<file path="config.mk">
export PLATFORM = ihp-sg13g2
export DESIGN_NAME = mux4way_arbiter_flat
export DESIGN_NICKNAME = d
export VERILOG_FILES = /design/src/rtl/mux4way_arbiter_if.sv /design/src/rtl/mux4way_arbiter.sv /design/src/flat_wrapper.sv
export SDC_FILE = /design/constraint.sdc
export NUM_CORES = 1
export LEC_CHECK = 0
export BUFFER_PORTS_ARGS = -buffer_cell sg13g2_buf_2
export CORE_MARGIN = 20
export CORE_UTILIZATION = 35
export CTS_CLUSTER_DIAMETER = 50
export DETAILED_ROUTE_END_ITERATION = 8
export GPL_TIMING_DRIVEN = 0
export PLACE_DENSITY = 0.66
export REMOVE_ABC_BUFFERS = 1
export SETUP_SLACK_MARGIN = 0.02
export SLEW_MARGIN = 25
export SYNTH_ARGS = -nofsm -noshare
export SYNTH_HDL_FRONTEND = slang
export SYNTH_SLANG_ARGS = --single-unit
export TNS_END_PERCENT = 20
</file>
<file path="constraint.sdc">
create_clock -name clk -period 1.1 [get_ports clk]
set_input_delay 0.11 -clock clk [delete_from_list [all_inputs] [get_ports clk]]
set_output_delay 0.11 -clock clk [all_outputs]
set_load 0.005 [all_outputs]
</file>
<file path="src/rtl/mux4way_arbiter_if.sv">
// mux4way_arbiter_if: four valid/ready source channels merged onto one tagged output channel
interface mux4way_arbiter_if #(parameter int WIDTH = 16);
  logic [3:0]         in_valid;
  logic [4*WIDTH-1:0] in_data;
  logic [3:0]         in_ready;
  logic               out_valid;
  logic [WIDTH-1:0]   out_data;
  logic [1:0]         out_sel;
  logic               out_ready;
  modport slave  (input  in_valid, in_data, out_ready, output in_ready, out_valid, out_data, out_sel);
  modport master (output in_valid, in_data, out_ready, input  in_ready, out_valid, out_data, out_sel);
endinterface

</file>
<file path="src/rtl/mux4way_arbiter.sv">
// mux4way_arbiter: round-robin 4-to-1 merge into a one-entry registered output tagged with its source
module mux4way_arbiter #(parameter int WIDTH = 16) (
  input logic              clk,
  input logic              reset,
  mux4way_arbiter_if.slave bus
);
  typedef enum logic {EMPTY, FULL} state_t;
  state_t           state_q, state_d;
  logic [WIDTH-1:0] data_q, data_d;
  logic [1:0]       sel_q, sel_d, rr_q, rr_d, gidx, idx;
  logic [3:0]       vld;
  logic             found, take;
  logic [WIDTH-1:0] src [4];
  always_ff @(posedge clk or posedge reset)
    if (reset) begin
      state_q <= EMPTY;
      data_q  <= '0;
      sel_q   <= 2'b00;
      rr_q    <= 2'b00;
    end else begin
      state_q <= state_d;
      data_q  <= data_d;
      sel_q   <= sel_d;
      rr_q    <= rr_d;
    end
  always_comb begin
    found = 1'b0;
    gidx  = rr_q;
    idx   = rr_q;
    for (int k = 0; k < 4; k++) begin
      // unknown valid bits must never win a grant
      vld[k] = bus.in_valid[k] === 1'b1;
      src[k] = bus.in_data[k*WIDTH +: WIDTH];
    end
    for (int k = 0; k < 4; k++) begin
      idx = rr_q + 2'(k);
      if (!found && vld[idx]) begin
        found = 1'b1;
        gidx  = idx;
      end
    end
    take         = found && (state_q == EMPTY || bus.out_ready) && !reset;
    bus.in_ready = take ? 4'b0001 << gidx : 4'b0000;
    state_d      = take || (state_q == FULL && !bus.out_ready) ? FULL : EMPTY;
    data_d       = take ? src[gidx] : data_q;
    sel_d        = take ? gidx : sel_q;
    rr_d         = take ? gidx + 2'd1 : rr_q;
  end
  assign bus.out_valid = state_q == FULL;
  assign bus.out_data  = data_q;
  assign bus.out_sel   = sel_q;
endmodule

</file>
<file path="src/flat_wrapper.sv">
// flat-port wrapper written by rule: the top's interface ports become plain ports
module mux4way_arbiter_flat 
#(parameter int WIDTH = 16)
  (clk, reset, bus_in_valid, bus_in_data, bus_out_ready, bus_in_ready, bus_out_valid, bus_out_data, bus_out_sel);
  mux4way_arbiter_if #(.WIDTH(WIDTH)) bus_i ();
  input logic clk;
  input logic reset;
  input wire logic [$bits(bus_i.in_valid)-1:0] bus_in_valid;
  input wire logic [$bits(bus_i.in_data)-1:0] bus_in_data;
  input wire logic [$bits(bus_i.out_ready)-1:0] bus_out_ready;
  output wire logic [$bits(bus_i.in_ready)-1:0] bus_in_ready;
  output wire logic [$bits(bus_i.out_valid)-1:0] bus_out_valid;
  output wire logic [$bits(bus_i.out_data)-1:0] bus_out_data;
  output wire logic [$bits(bus_i.out_sel)-1:0] bus_out_sel;
  assign bus_i.in_valid = bus_in_valid;
  assign bus_i.in_data = bus_in_data;
  assign bus_i.out_ready = bus_out_ready;
  assign bus_in_ready = bus_i.in_ready;
  assign bus_out_valid = bus_i.out_valid;
  assign bus_out_data = bus_i.out_data;
  assign bus_out_sel = bus_i.out_sel;
  mux4way_arbiter #(.WIDTH(WIDTH)) u_core (.clk(clk), .reset(reset), .bus(bus_i));
endmodule
</file>
# Yosys cells after proc, flatten, opt, wreduce, memory -nomap -nowiden
# Cells that the tools add are included.
# totals
ff_bits,21
in_bits,71
output_inout_bits,23
wordCells,53
# op_classes
add_sub_neg,4
magnitude_cmp,5
eq_ne,4
shifts,1
mux,20
n_bitwise,2
reduce_logical,13
# ops
op,n
binary-select mux 16 bit (select 2 bit),1
2-to-1 mux 16 bit,2
"less-than comparator 2 x 3 -> 1 bit, second input constant",4
2-to-1 mux 1 bit,9
binary-select mux 1 bit (select 2 bit),4
logical AND 1 bit,6
2-to-1 mux 2 bit,3
zero test 1 bit,5
"adder 2 x 1 -> 2 bit, second input constant",2
"adder 2 bit, second input constant",2
"=== test 1 bit, second input constant",4
2-to-1 mux 4 bit,1
"left shift 1 x 2 -> 4 bit, first input constant",1
">= comparator 3 bit, second input constant",1
inverter 2 -> 3 bit,1
logical OR 1 bit,2
inverter 1 bit,1

# Longest topological paths before layout
# Gate-level depths: netlist of run 1.
# logic_depth
word_depth,17
ltp_mapped,7
ltp_nobuf,5

# Least setup slack after synthesis of run 1
# No wires, ideal clock.
# synth_path
path_kind,register -> register
from,reg u_core.rr_q[0]
to,reg u_core.data_q[1] (netlist: u_core.bus.out_data[1])
setup_ns,0.138
t_arrival_ns,0.943
t_required_ns,0.962
path_slack_ns,0.019
path_stages_with_launch,8
path_buffers,2
synth_period_minus_slack_ns,1.081
path_cell_list,dfrbpq_1 > nand2b_1 > a21o_1 > and3_1 > buf_8 > buf_16 > mux2_1 > a221oi_1
# synth_between
elab_chain_len,16
elab_cells_between_ends,30
cone_classes,3 x add/sub; 18 x mux; 1 x bitwise; 8 x reduce/logical
# synth_rtl
item,line,rtl
"start, declared",mux4way_arbiter.sv:10,"logic [1:0] sel_q, sel_d, rr_q, rr_d, gidx, idx;"
"start signal, assigned",mux4way_arbiter.sv:24,rr_q <= rr_d;
"parallel branches: the longest is 16 deep, another holds adder 2 x 1 -> 2 bit",--,
"end signal, assigned",mux4way_arbiter.sv:22,data_q <= data_d;
"end, declared",mux4way_arbiter.sv:9,"logic [WIDTH-1:0] data_q, data_d;"
# Several ways; the timed one is not identified. The select of a mux whose other input is x is not followed.
# A chain may end at the register's enable or synchronous reset.

# Worst setup path in the final report of run 1
# layout_path
from,reg u_core.state_q (netlist: u_core.bus.out_valid)
to,out bus_in_ready[2]
# layout_between
elab_chain_len,5
# layout_rtl
item,line,rtl
"start, declared",mux4way_arbiter.sv:8,"state_t state_q, state_d;"
"start signal, assigned",mux4way_arbiter.sv:21,state_q <= state_d;
inverter 1 bit,mux4way_arbiter.sv:42,take = found && (state_q == EMPTY || bus.out_ready) && !reset;
logical OR 1 bit,mux4way_arbiter.sv:42,
logical AND 1 bit (2 in series),mux4way_arbiter.sv:42,
2-to-1 mux 4 bit,mux4way_arbiter.sv:43,bus.in_ready = take ? 4'b0001 << gidx : 4'b0000;
"end, declared",flat_wrapper.sv:11,output wire logic [$bits(bus_i.in_ready)-1:0] bus_in_ready;
# Every way passes these cells.

==> flow_metrics.py, run 1 <==
metrics = {
    "outcome": {
        "status": "finished with violations",
        "violations": "negative setup slack",
    },
    "final_layout": {
        "final_nets": 371,
        "diodes": 0,
        "postLayoutCellArea_mm2": 0.004046,
        "syn2layout_area_growth_pct": 47.88,
        "utilization_pct": 55.39,
        "drive_above_1_share_pct": 47.84,
    },
    "power": {
        "finalPower_w": 0.003423,
        "combPwrFrac_pct": 43.2,
        "p_leak_nw": 227.3,
        "p_sw_w": 0.0009212,
        "p_int_w": 0.002502,
        "p_clk_share_pct": 10.7,
        "power_frac_seq_pct": 46.1,
        "ir_drop_mv": 6.066,
        "netSwitchingFraction_pct": 26.91,
        "power_density_mw_per_mm2": 846.1,
    },
    "min_path": {
        "min_from": "bus_in_data[11]",
        "hold_depth": 3,
        "hold_class": "input pin to flip-flop",
        "whs_endpoint": "u_core.bus.out_data[11]",
    },
    "sta": {
        "worst_pin_slew_ns": 0.2660,
        "hold_viol": 0,
        "max_freq_ghz": 0.7843,
        "drv_fanout": 0,
        "tns_ns": -2.143,
        "post-route-min-period_ns": 1.275,
        "setup_viol": 20,
        "finClkSkew_ns": 0.006158,
        "fin_crit_sh_pct": 115.9,
        "setup_ws_ns": -0.1750,
        "rsz0062_at_grt": "yes",
        "slew_headroom_pct": 89.39,
        "slew_violations": 0,
    },
    "clocking": {
        "ctsLongestPathBuffers": 2,
        "clock-sinks": 21,
        "ctsHtreeMaxLevel": 2,
        "cts_root_buffer": "buf_4",
        "ctsHoldBuffers": 0,
        "cts_made_buffers": 5,
        "cts.clk_slew.worst_paths_ns": 0.05,
        "cts_tree": "done",
        "clk_latency_ns": 0.20,
    },
    "floorplanning": {
        "start_util_pct": 37.46,
        "die_y_um": 128.4,
        "core_mm2": 0.007305,
        "taps": 0,
        "num_rows": 22,
        "die_w_um": 128.4,
        "dieArea_mm2": 0.01649,
        "io-pin-count": 94,
    },
    "detailed_routing": {
        "firstDrtPassIters": 4,
        "vias": 1552,
        "via_per_inst": 5.156,
        "drt_iter0_drc": 45,
        "avgRoutedWirePerCell_um": 26.24,
        "wl_um": 7898,
        "drtAntennaViolNets": 0,
        "drc_errors": 0,
    },
    "yosys": {
        "syn_area_mm2": 0.002736,
        "ys_seq_area_share_pct": 37.60,
        "synth_area_leader_cell": "dfrbpq_1",
        "syn_inst": 181,
        "yosys_warnings": 1,
        "synth_cell_types": 29,
        "ys_seq_elements": 21,
        "synth.avg_cell_area_um2": 15.12,
        "synth_top_area_share_pct": 37.60,
        "synth_area_leaders": "dfrbpq_1, a221oi_1, mux2_1",
    },
    "place": {
        "port_buffers": 93,
        "routabilityCongestion": 0.5939,
        "dpl.hpwl_um": 6393,
        "post-place-ws_ns": -0.5315,
        "placed_cell_area_mm2": 0.003514,
    },
    "flow_run": {
        "cap_violations": 0,
    },
    "global_routing": {
        "antenna_found_initial": 0,
        "grt_overflow": 0,
        "grt_pass1_vias": 1697,
        "track_usage_pct": 6.643,
        "grt_max_degree": 9,
        "grt_pass1_wl_um": 11820,
    },
    "critical_path": {
        "ff2ff_setup_slack_ns": -0.14,
        "cp_top_family": "buffers and inverters",
        "crit_type": "flip-flop to primary output",
        "worst-path-buf-inv": 5,
        "worstSetupEndpointType": "primary output",
        "worstPathMaxFanout": 3,
        "startpoint_type": "flip-flop",
        "cp.arrival_ns": 1.17,
        "cpPeakStageDelay_ns": 0.18,
        "cpMaxStageDelayCell": "dfrbpq_1",
        "crit_chain": "nor2b_2 -> nor3_2 -> buf_2 -> buf_8 -> buf_16 -> and2_2 -> buf_8 -> and2_1 -> buf_2",
        "required_ns": 0.99,
        "reg2reg_to": "u_core.bus.out_data[3]",
        "r2r-start": "u_core.bus.out_valid",
        "r2r_cells": 9,
    },
}
layout by cell type, fill, tap and decap left out, types with 6 or more instances in the layout:
cell type and instances:
buf_2 97, inv_1 37, nor2_1 20, dfrbpq_1 19, nand2_1 17, a221oi_1 16, mux2_1 12, buf_1 10
a21oi_1 9, a21oi_2 9, buf_4 9, buf_8 9, mux2_2 6
how the worst max path moves through the flow:
stage | from | endpoint | slack (ns) | cells past startpoint
after floorplan | u_core.bus.out_valid | u_core.bus.out_data[0] | -0.63 | 5
after global placement | u_core.bus.out_valid | u_core.bus.out_data[7] | -1.41 | 5
after detailed placement | u_core.bus.out_valid | bus_in_ready[2] | -0.53 | 10
after CTS | u_core.bus.out_valid | bus_in_ready[2] | -0.18 | 9
after global routing | u_core.bus.out_valid | bus_in_ready[3] | -0.25 | 9
final | u_core.bus.out_valid | bus_in_ready[2] | -0.18 | 9
routing by layer:
metal   vias up  GRT usage [%]  routed length, um
Metal1      860              -                  -
Metal2      676          15.79               4082
Metal3       16          11.29               3691
Metal4        0              0                123
Metal5        -              0                  0
sequential cells by signal, indices dropped and copies added (netlist names):
signal and count:
u_core.rr_q 2, u_core.bus.out_valid 1, u_core.bus.out_data 16, u_core.bus.out_sel 2
tightest hold or removal path, stage by stage:
cell      delay (ns)
buf_2           0.06
nand2_1         0.03
a221oi_1        0.06
timing repair:
action | CTS | global route
endpoints found under the setup margin | 24 | 23
gates resized for setup | 49 | 9
setup buffers | 12 | 0
hold endpoints to repair | 0 | 0
gates cloned | 0 | 0
pin swaps | 4 | 6
metrics by stage:
step,hold WS (ns),std cells
floorplan,0.2226,169
global placement,0.2886,262
detailed placement,0.2928,282
CTS,0.08458,301
global route,0.09045,301
finish,0.08920,301
cells by family after synthesis:
logic type                after synthesis  synth area share (%)
and+or+nand+nor                        57                 17.64
buffers and inverters                  46                 14.46
AOI/OAI and AO/OA                      38                 17.44
DFF                                    21                 37.60
muxes                                  18                 12.33
xor gates and xnor gates                1                0.5305
power by group through the flow:
stage	Sequential [W]	Combinational, W	Clock, W
3_3_place_gp	0.00157	0.00115	0
4_1_cts	0.00158	0.00146	0.000371
5_1_grt	0.00161	0.00163	0.000404
2_1_floorplan	0.00157	0.000623	0
3_5_place_dp	0.00158	0.00118	0
6_report	0.00158	0.00148	0.000366
cell usage after synthesis, drive strengths merged:
library cell  number
inv               34
nor2              22
dfrbpq            21
a21oi             18
mux2              18
nand2             17
a221oi            16
buf               12
and2               3
nor2b              3
a21o               2
nand2b             2
nand3              2
o21ai              2
or2                2
and3               1
nand3b             1
nand4              1
nor3               1
nor4               1
or3                1
xnor2              1
area by class of cell:
class                           count  area [um^2]
Timing Repair Buffer              124         1404
Clock buffer                        5        72.58
Inverter                           34        185.1
Fill cell                         453         3259
Clock inverter                      3        16.33
Multi-Input combinational cell    114         1335
Sequential cell                    21         1032
Note: power is estimated with default switching activity, not from simulation.
==> run 2, diff against run 1 <==
--- a/config.mk
+++ b/config.mk
@@ -5,13 +5,12 @@
 export SDC_FILE = /design/constraint.sdc
 export NUM_CORES = 1
 export LEC_CHECK = 0
-export BUFFER_PORTS_ARGS = -buffer_cell sg13g2_buf_2
 export CORE_MARGIN = 20
 export CORE_UTILIZATION = 35
 export CTS_CLUSTER_DIAMETER = 50
 export DETAILED_ROUTE_END_ITERATION = 8
+export DONT_BUFFER_PORTS = 1
 export GPL_TIMING_DRIVEN = 0
-export PLACE_DENSITY = 0.66
 export REMOVE_ABC_BUFFERS = 1
 export SETUP_SLACK_MARGIN = 0.02
 export SLEW_MARGIN = 25
==> run 2 against run 1 <==
  * The run still ends with negative setup slack unresolved
  * Critical path depth down 1
  * Register-to-register slack about the same
  * Sequential power up 4%
  * Final cell count down 29%
  * Clock skew up 0.0012 ns
  * Largest power group unchanged
  * Routed wire length down 4.8%
  * Critical path type unchanged
  * Die area unchanged
  * Combinational power down 19%
  * Final area down 20%
==> flow_metrics.py, run 2 (synthesized netlist as in run 1, its figures left out) <==
metrics = {
    "sta": {
        "max_freq_ghz": 0.8003,
        "post-route-min-period_ns": 1.250,
        "slew_headroom_pct": 89.76,
        "finClkSkew_ns": 0.007384,
        "rsz0062_at_grt": "yes",
        "worst_pin_slew_ns": 0.2566,
        "hold_viol": 0,
        "setup_ws_ns": -0.1495,
        "drv_fanout": 0,
        "fin_crit_sh_pct": 113.6,
        "setup_viol": 20,
        "hold_ws_ns": 0.03421,
        "slew_violations": 0,
    },
    "detailed_routing": {
        "drc_errors": 0,
        "drtAntennaViolNets": 0,
        "firstDrtPassIters": 4,
        "avgRoutedWirePerCell_um": 35.30,
        "wl_um": 7518,
        "metal3_length_um": 3520,
        "vias": 1270,
        "metal4WireLength_um": 17,
        "drt-metal2-wl_um": 3980,
        "drt_iter0_drc": 74,
        "via_per_inst": 5.962,
    },
    "critical_path": {
        "worstSetupEndpointType": "primary output",
        "crit_type": "flip-flop to primary output",
        "worstPathMaxFanout": 4,
        "required_ns": 0.99,
        "startpoint_type": "flip-flop",
        "cp.arrival_ns": 1.14,
    },
    "final_layout": {
        "multi_input_area_mm2": 0.001334,
        "syn2layout_area_growth_pct": 18.44,
        "regArea_mm2": 0.001034,
        "diodes": 0,
        "largest_reg_flops": 16,
        "drive_above_1_share_pct": 25.82,
        "layout_commonest_cell": "inv_1",
        "final_nets": 283,
        "final_cell_mix": "inv_1, nor2_1, dfrbpq_1",
        "fillers": 450,
        "finalNonFillerCells": 213,
    },
    "global_routing": {
        "grt_overflow": 0,
        "grt_pass1_wl_um": 11170,
        "grt_max_degree": 9,
        "grt_pass1_vias": 1433,
        "antenna_found_initial": 0,
        "track_usage_pct": 6.479,
    },
    "outcome": {
        "violations": "negative setup slack",
        "status": "finished with violations",
    },
    "floorplanning": {
        "io-pin-count": 94,
        "start_util_pct": 37.46,
        "die_w_um": 128.4,
        "num_rows": 22,
        "dieArea_mm2": 0.01649,
        "die_y_um": 128.4,
        "core_mm2": 0.007305,
        "taps": 0,
    },
    "flow_run": {
        "cap_violations": 0,
    },
    "clocking": {
        "clock-sinks": 21,
        "cts_root_buffer": "buf_4",
        "cts_made_buffers": 5,
        "clk_latency_ns": 0.19,
        "cts_tree": "done",
        "ctsHtreeMaxLevel": 2,
        "ctsHoldBuffers": 0,
        "cts.clk_slew.worst_paths_ns": 0.05,
        "ctsLongestPathBuffers": 2,
    },
    "power": {
        "power_density_mw_per_mm2": 986.7,
        "ir_drop_mv": 7.776,
        "p_leak_nw": 275.5,
    },
    "place": {
        "routabilityCongestion": 0.5809,
        "port_buffers": 0,
        "dpl.hpwl_um": 6112,
        "dp_cells": 190,
        "post-place-ws_ns": -0.5763,
    },
    "min_path": {
        "hold_class": "input pin to flip-flop",
    },
}
[run 2: cell types whose count changed in the layout (fill, tap and decap cells not counted), sizes merged]
cell / before / now
buf: 129 / 41
[run 2: worst paths after layout]
kind / from / end / slack, ns / cells after the start
max reg2reg: u_core.rr_q[0] / u_core.bus.out_data[2] / -0.14 / 8
max in group asynchronous: reset / u_core.bus.out_data[1] / 0.45 / 3
min reg2reg: u_core.bus.out_data[0] / u_core.bus.out_data[0] / 0.33 / 2
min in group asynchronous: reset / u_core.bus.out_data[2] / 0.33 / 2
max: u_core.bus.out_valid / bus_in_ready[1] / -0.15 / 8
min: bus_in_data[0] / u_core.bus.out_data[0] / 0.03 / 2
[run 2: layout make-up]
cell class                 count  share of cell area [%]
clock buffer                   5                   2.240
timing repair buffer          36                   18.48
multi-input combinational    114                   41.15
sequential                    21                   31.91
inverter                      34                   5.711
clock inverter                 3                  0.5039
[run 2: metal layers]
metal | vias up | track usage (%) | share of wire, %
Metal1 | 685 | - | -
Metal2 | 580 | 15.47 | 53
Metal3 | 5 | 10.96 | 47
Metal4 | 0 | 0 | 0.23
Metal5 | - | 0 | 0
[run 2: power breakdown]
part	internal, W	switching (W)
Combinational	0.000704	0.000501
Clock	0.000176	0.000180
Sequential	0.00146	0.000177
[run 2: what timing repair did]
action,CTS,global route
setup buffers,15,0
endpoints found under the setup margin,21,23
resized for setup,54,7
pin swaps,6,11
[run 2: stage by stage]
stage | instance area, um^2 | power, W | utilization [%] | TNS (ns)
after CTS | 3190 | 0.003211 | 43.67 | -2.320
after floorplan | 2526 | 0.002192 | - | -11.77
after global routing | 3241 | 0.003411 | 44.36 | -3.985
after global placement | 2526 | 0.002436 | 34.58 | -27.54
after detailed placement | 2678 | 0.002498 | 36.66 | -9.141
final | 3241 | 0.003198 | 44.36 | -2.237
[run 2: worst max-delay path, cell delays in order (launching register included)]
cell	delay [ns]
dfrbpq_2	0.20
nor2b_2	0.09
nor3_2	0.12
buf_8	0.11
buf_16	0.06
nand3_1	0.09
buf_2	0.14
buf_8	0.09
nor2_2	0.06
==> run 3, diff against run 2 <==
--- a/config.mk
+++ b/config.mk
@@ -6,11 +6,12 @@
 export NUM_CORES = 1
 export LEC_CHECK = 0
 export CORE_MARGIN = 20
-export CORE_UTILIZATION = 35
+export CORE_UTILIZATION = 50
 export CTS_CLUSTER_DIAMETER = 50
 export DETAILED_ROUTE_END_ITERATION = 8
 export DONT_BUFFER_PORTS = 1
 export GPL_TIMING_DRIVEN = 0
+export PLACE_DENSITY = 0.69
 export REMOVE_ABC_BUFFERS = 1
 export SETUP_SLACK_MARGIN = 0.02
 export SLEW_MARGIN = 25
==> run 3 against run 2 <==
  * The flow still finishes with violations (negative setup slack)
  * Clock power is 2% higher
  * Register-to-register slack worse by 0.03 ns
  * Clock skew is 0.0035 ns lower
  * Clock-buffer cell count stayed put
  * Final cell count is 1.4% lower
  * Total power is 4.0% lower
  * Via count is 3.5% higher
  * Sequential power hardly changed
  * Largest cell class unchanged
  * Largest power group unchanged
==> flow_metrics.py, run 3 (synthesized netlist as in run 1, its figures left out) <==
metrics = {
    "sta": {
        "rsz0062_at_grt": "yes",
        "tns_ns": -2.727,
        "max_freq_ghz": 0.7841,
        "finClkSkew_ns": 0.003869,
        "worst_pin_slew_ns": 0.2809,
        "drv_fanout": 0,
        "fin_crit_sh_pct": 115.9,
        "setup_viol": 20,
        "hold_viol": 0,
        "slew_headroom_pct": 88.80,
        "setup_ws_ns": -0.1754,
        "slew_violations": 0,
        "post-route-min-period_ns": 1.275,
    },
    "power": {
        "netSwitchingFraction_pct": 27.94,
        "combPwrFrac_pct": 34.7,
        "ir_drop_mv": 10.06,
        "p_sw_w": 0.0008576,
        "p_leak_nw": 140.7,
        "p_clk_share_pct": 11.8,
        "power_frac_seq_pct": 53.5,
        "power_density_mw_per_mm2": 988.2,
        "p_int_w": 0.002212,
    },
    "detailed_routing": {
        "wl_um": 7255,
        "avgRoutedWirePerCell_um": 34.55,
        "vias": 1314,
        "drt_iter0_drc": 102,
        "firstDrtPassIters": 4,
        "via_per_inst": 6.257,
        "drc_errors": 0,
        "drtAntennaViolNets": 0,
    },
    "min_path": {
        "hold_class": "input pin to flip-flop",
        "hold_depth": 2,
    },
    "final_layout": {
        "diodes": 0,
        "fillers": 254,
        "largest_reg_flops": 16,
        "syn2layout_area_growth_pct": 13.53,
        "drive_above_1_share_pct": 25.24,
        "finalNonFillerCells": 210,
        "utilization_pct": 62.16,
        "postLayoutCellArea_mm2": 0.003106,
        "final_cell_mix": "inv_1, nor2_1, dfrbpq_1",
        "final_nets": 280,
        "layout_commonest_cell": "inv_1",
    },
    "critical_path": {
        "crit_chain": "nor2b_2 -> nor3_2 -> buf_2 -> buf_8 -> buf_16 -> nand3_1 -> buf_4 -> nor2_2",
        "crit_type": "flip-flop to primary output",
        "worstSetupEndpointType": "primary output",
        "worstPathMaxFanout": 4,
        "cpMaxStageDelayCell": "dfrbpq_2",
        "startpoint_type": "flip-flop",
        "r2r_cells": 10,
        "cp.arrival_ns": 1.17,
        "required_ns": 0.99,
        "cpPeakStageDelay_ns": 0.19,
    },
    "place": {
        "port_buffers": 0,
        "placed_cell_area_mm2": 0.002671,
        "routabilityCongestion": 0.6036,
        "dp_cells": 189,
        "dpl.hpwl_um": 5788,
        "post-place-ws_ns": -0.6010,
    },
    "outcome": {
        "status": "finished with violations",
        "violations": "negative setup slack",
    },
    "floorplanning": {
        "die_w_um": 114.0,
        "dieArea_mm2": 0.01299,
        "io-pin-count": 94,
        "num_rows": 18,
        "core_mm2": 0.004997,
        "die_y_um": 114.0,
        "start_util_pct": 54.76,
        "taps": 0,
    },
    "clocking": {
        "ctsLongestPathBuffers": 2,
        "cts.clk_slew.worst_paths_ns": 0.04,
        "cts_tree": "done",
        "clk_latency_ns": 0.19,
        "cts_made_buffers": 5,
        "cts_root_buffer": "buf_4",
        "clock-sinks": 21,
        "ctsHtreeMaxLevel": 2,
        "ctsHoldBuffers": 0,
    },
    "global_routing": {
        "grt_max_degree": 9,
        "grt_overflow": 0,
        "antenna_found_initial": 0,
        "grt_pass1_wl_um": 10720,
        "track_usage_pct": 7.909,
        "grt_pass1_vias": 1380,
    },
    "flow_run": {
        "cap_violations": 0,
    },
}
==> run 3: cell count changes in the layout (fill, tap and decap cells not counted) <==
cell | before | now
a21oi_1 | 10 | 7
a21oi_2 | 8 | 11
buf_1 | 12 | 14
buf_16 | 4 | 1
buf_4 | 11 | 9
==> run 3: critical path: cells and delay by family (launching register included) <==
family	cells	cell delay (ns)
buffers and inverters	4	0.39
and+or+nand+nor	4	0.40
DFF	1	0.19
==> run 3: layout make-up <==
class                      count  area, um^2  share of cell area, %
clock buffer                   5       72.58                  2.336
multi-input combinational    114        1350                  43.46
clock inverter                 3       16.33                 0.5257
inverter                      34       185.1                  5.958
timing repair buffer          33       448.2                  14.43
sequential                    21        1034                  33.29
==> run 3: metal layers <==
metal	vias to the layer above	track usage [%]	wire length [um]
Metal1	677	-	-
Metal2	613	21.14	4240
Metal3	24	11.70	2930
Metal4	0	0	84
Metal5	-	0	0
==> run 3: timing repair <==
item	4_1_cts	5_1_grt
setup endpoints to repair	24	23
pin swaps	7	6
resized for setup	41	8
setup buffers	13	3
cloned	0	0
==> run 3: path summary, 6_finish.rpt <==
kind / from / to / slack (ns)
worst max-delay path: u_core.bus.out_valid / bus_in_ready[1] / -0.18
worst max register to register: u_core.bus.out_valid / u_core.bus.out_data[12] / -0.17
max in group asynchronous: reset / u_core.bus.out_data[12] / 0.47
worst min-delay path: bus_in_data[15] / u_core.bus.out_data[15] / 0.03
min in group asynchronous: reset / u_core.bus.out_data[7] / 0.28
worst min register to register: u_core.bus.out_data[11] / u_core.bus.out_data[11] / 0.33
==> run 3: power by group through the flow <==
stage                     clock network (W)  logic [W]  registers [W]
final                              0.000362    0.00107        0.00164
after global routing               0.000396    0.00116        0.00168
after CTS                          0.000363    0.00103        0.00165
after detailed placement                  0   0.000810        0.00166
after global placement                    0   0.000727        0.00165
after floorplan                           0   0.000623        0.00157
==> run 3: stage by stage <==
| stage | hold slack, ns | power, W |
|---|---|---|
| 3_5_place_dp | 0.2299 | 0.002470 |
| 6_report | 0.02672 | 0.003070 |
| 4_1_cts | 0.02094 | 0.003045 |
| 2_1_floorplan | 0.2226 | 0.002192 |
| 5_1_grt | 0.02257 | 0.003230 |
| 3_3_place_gp | 0.2250 | 0.002381 |
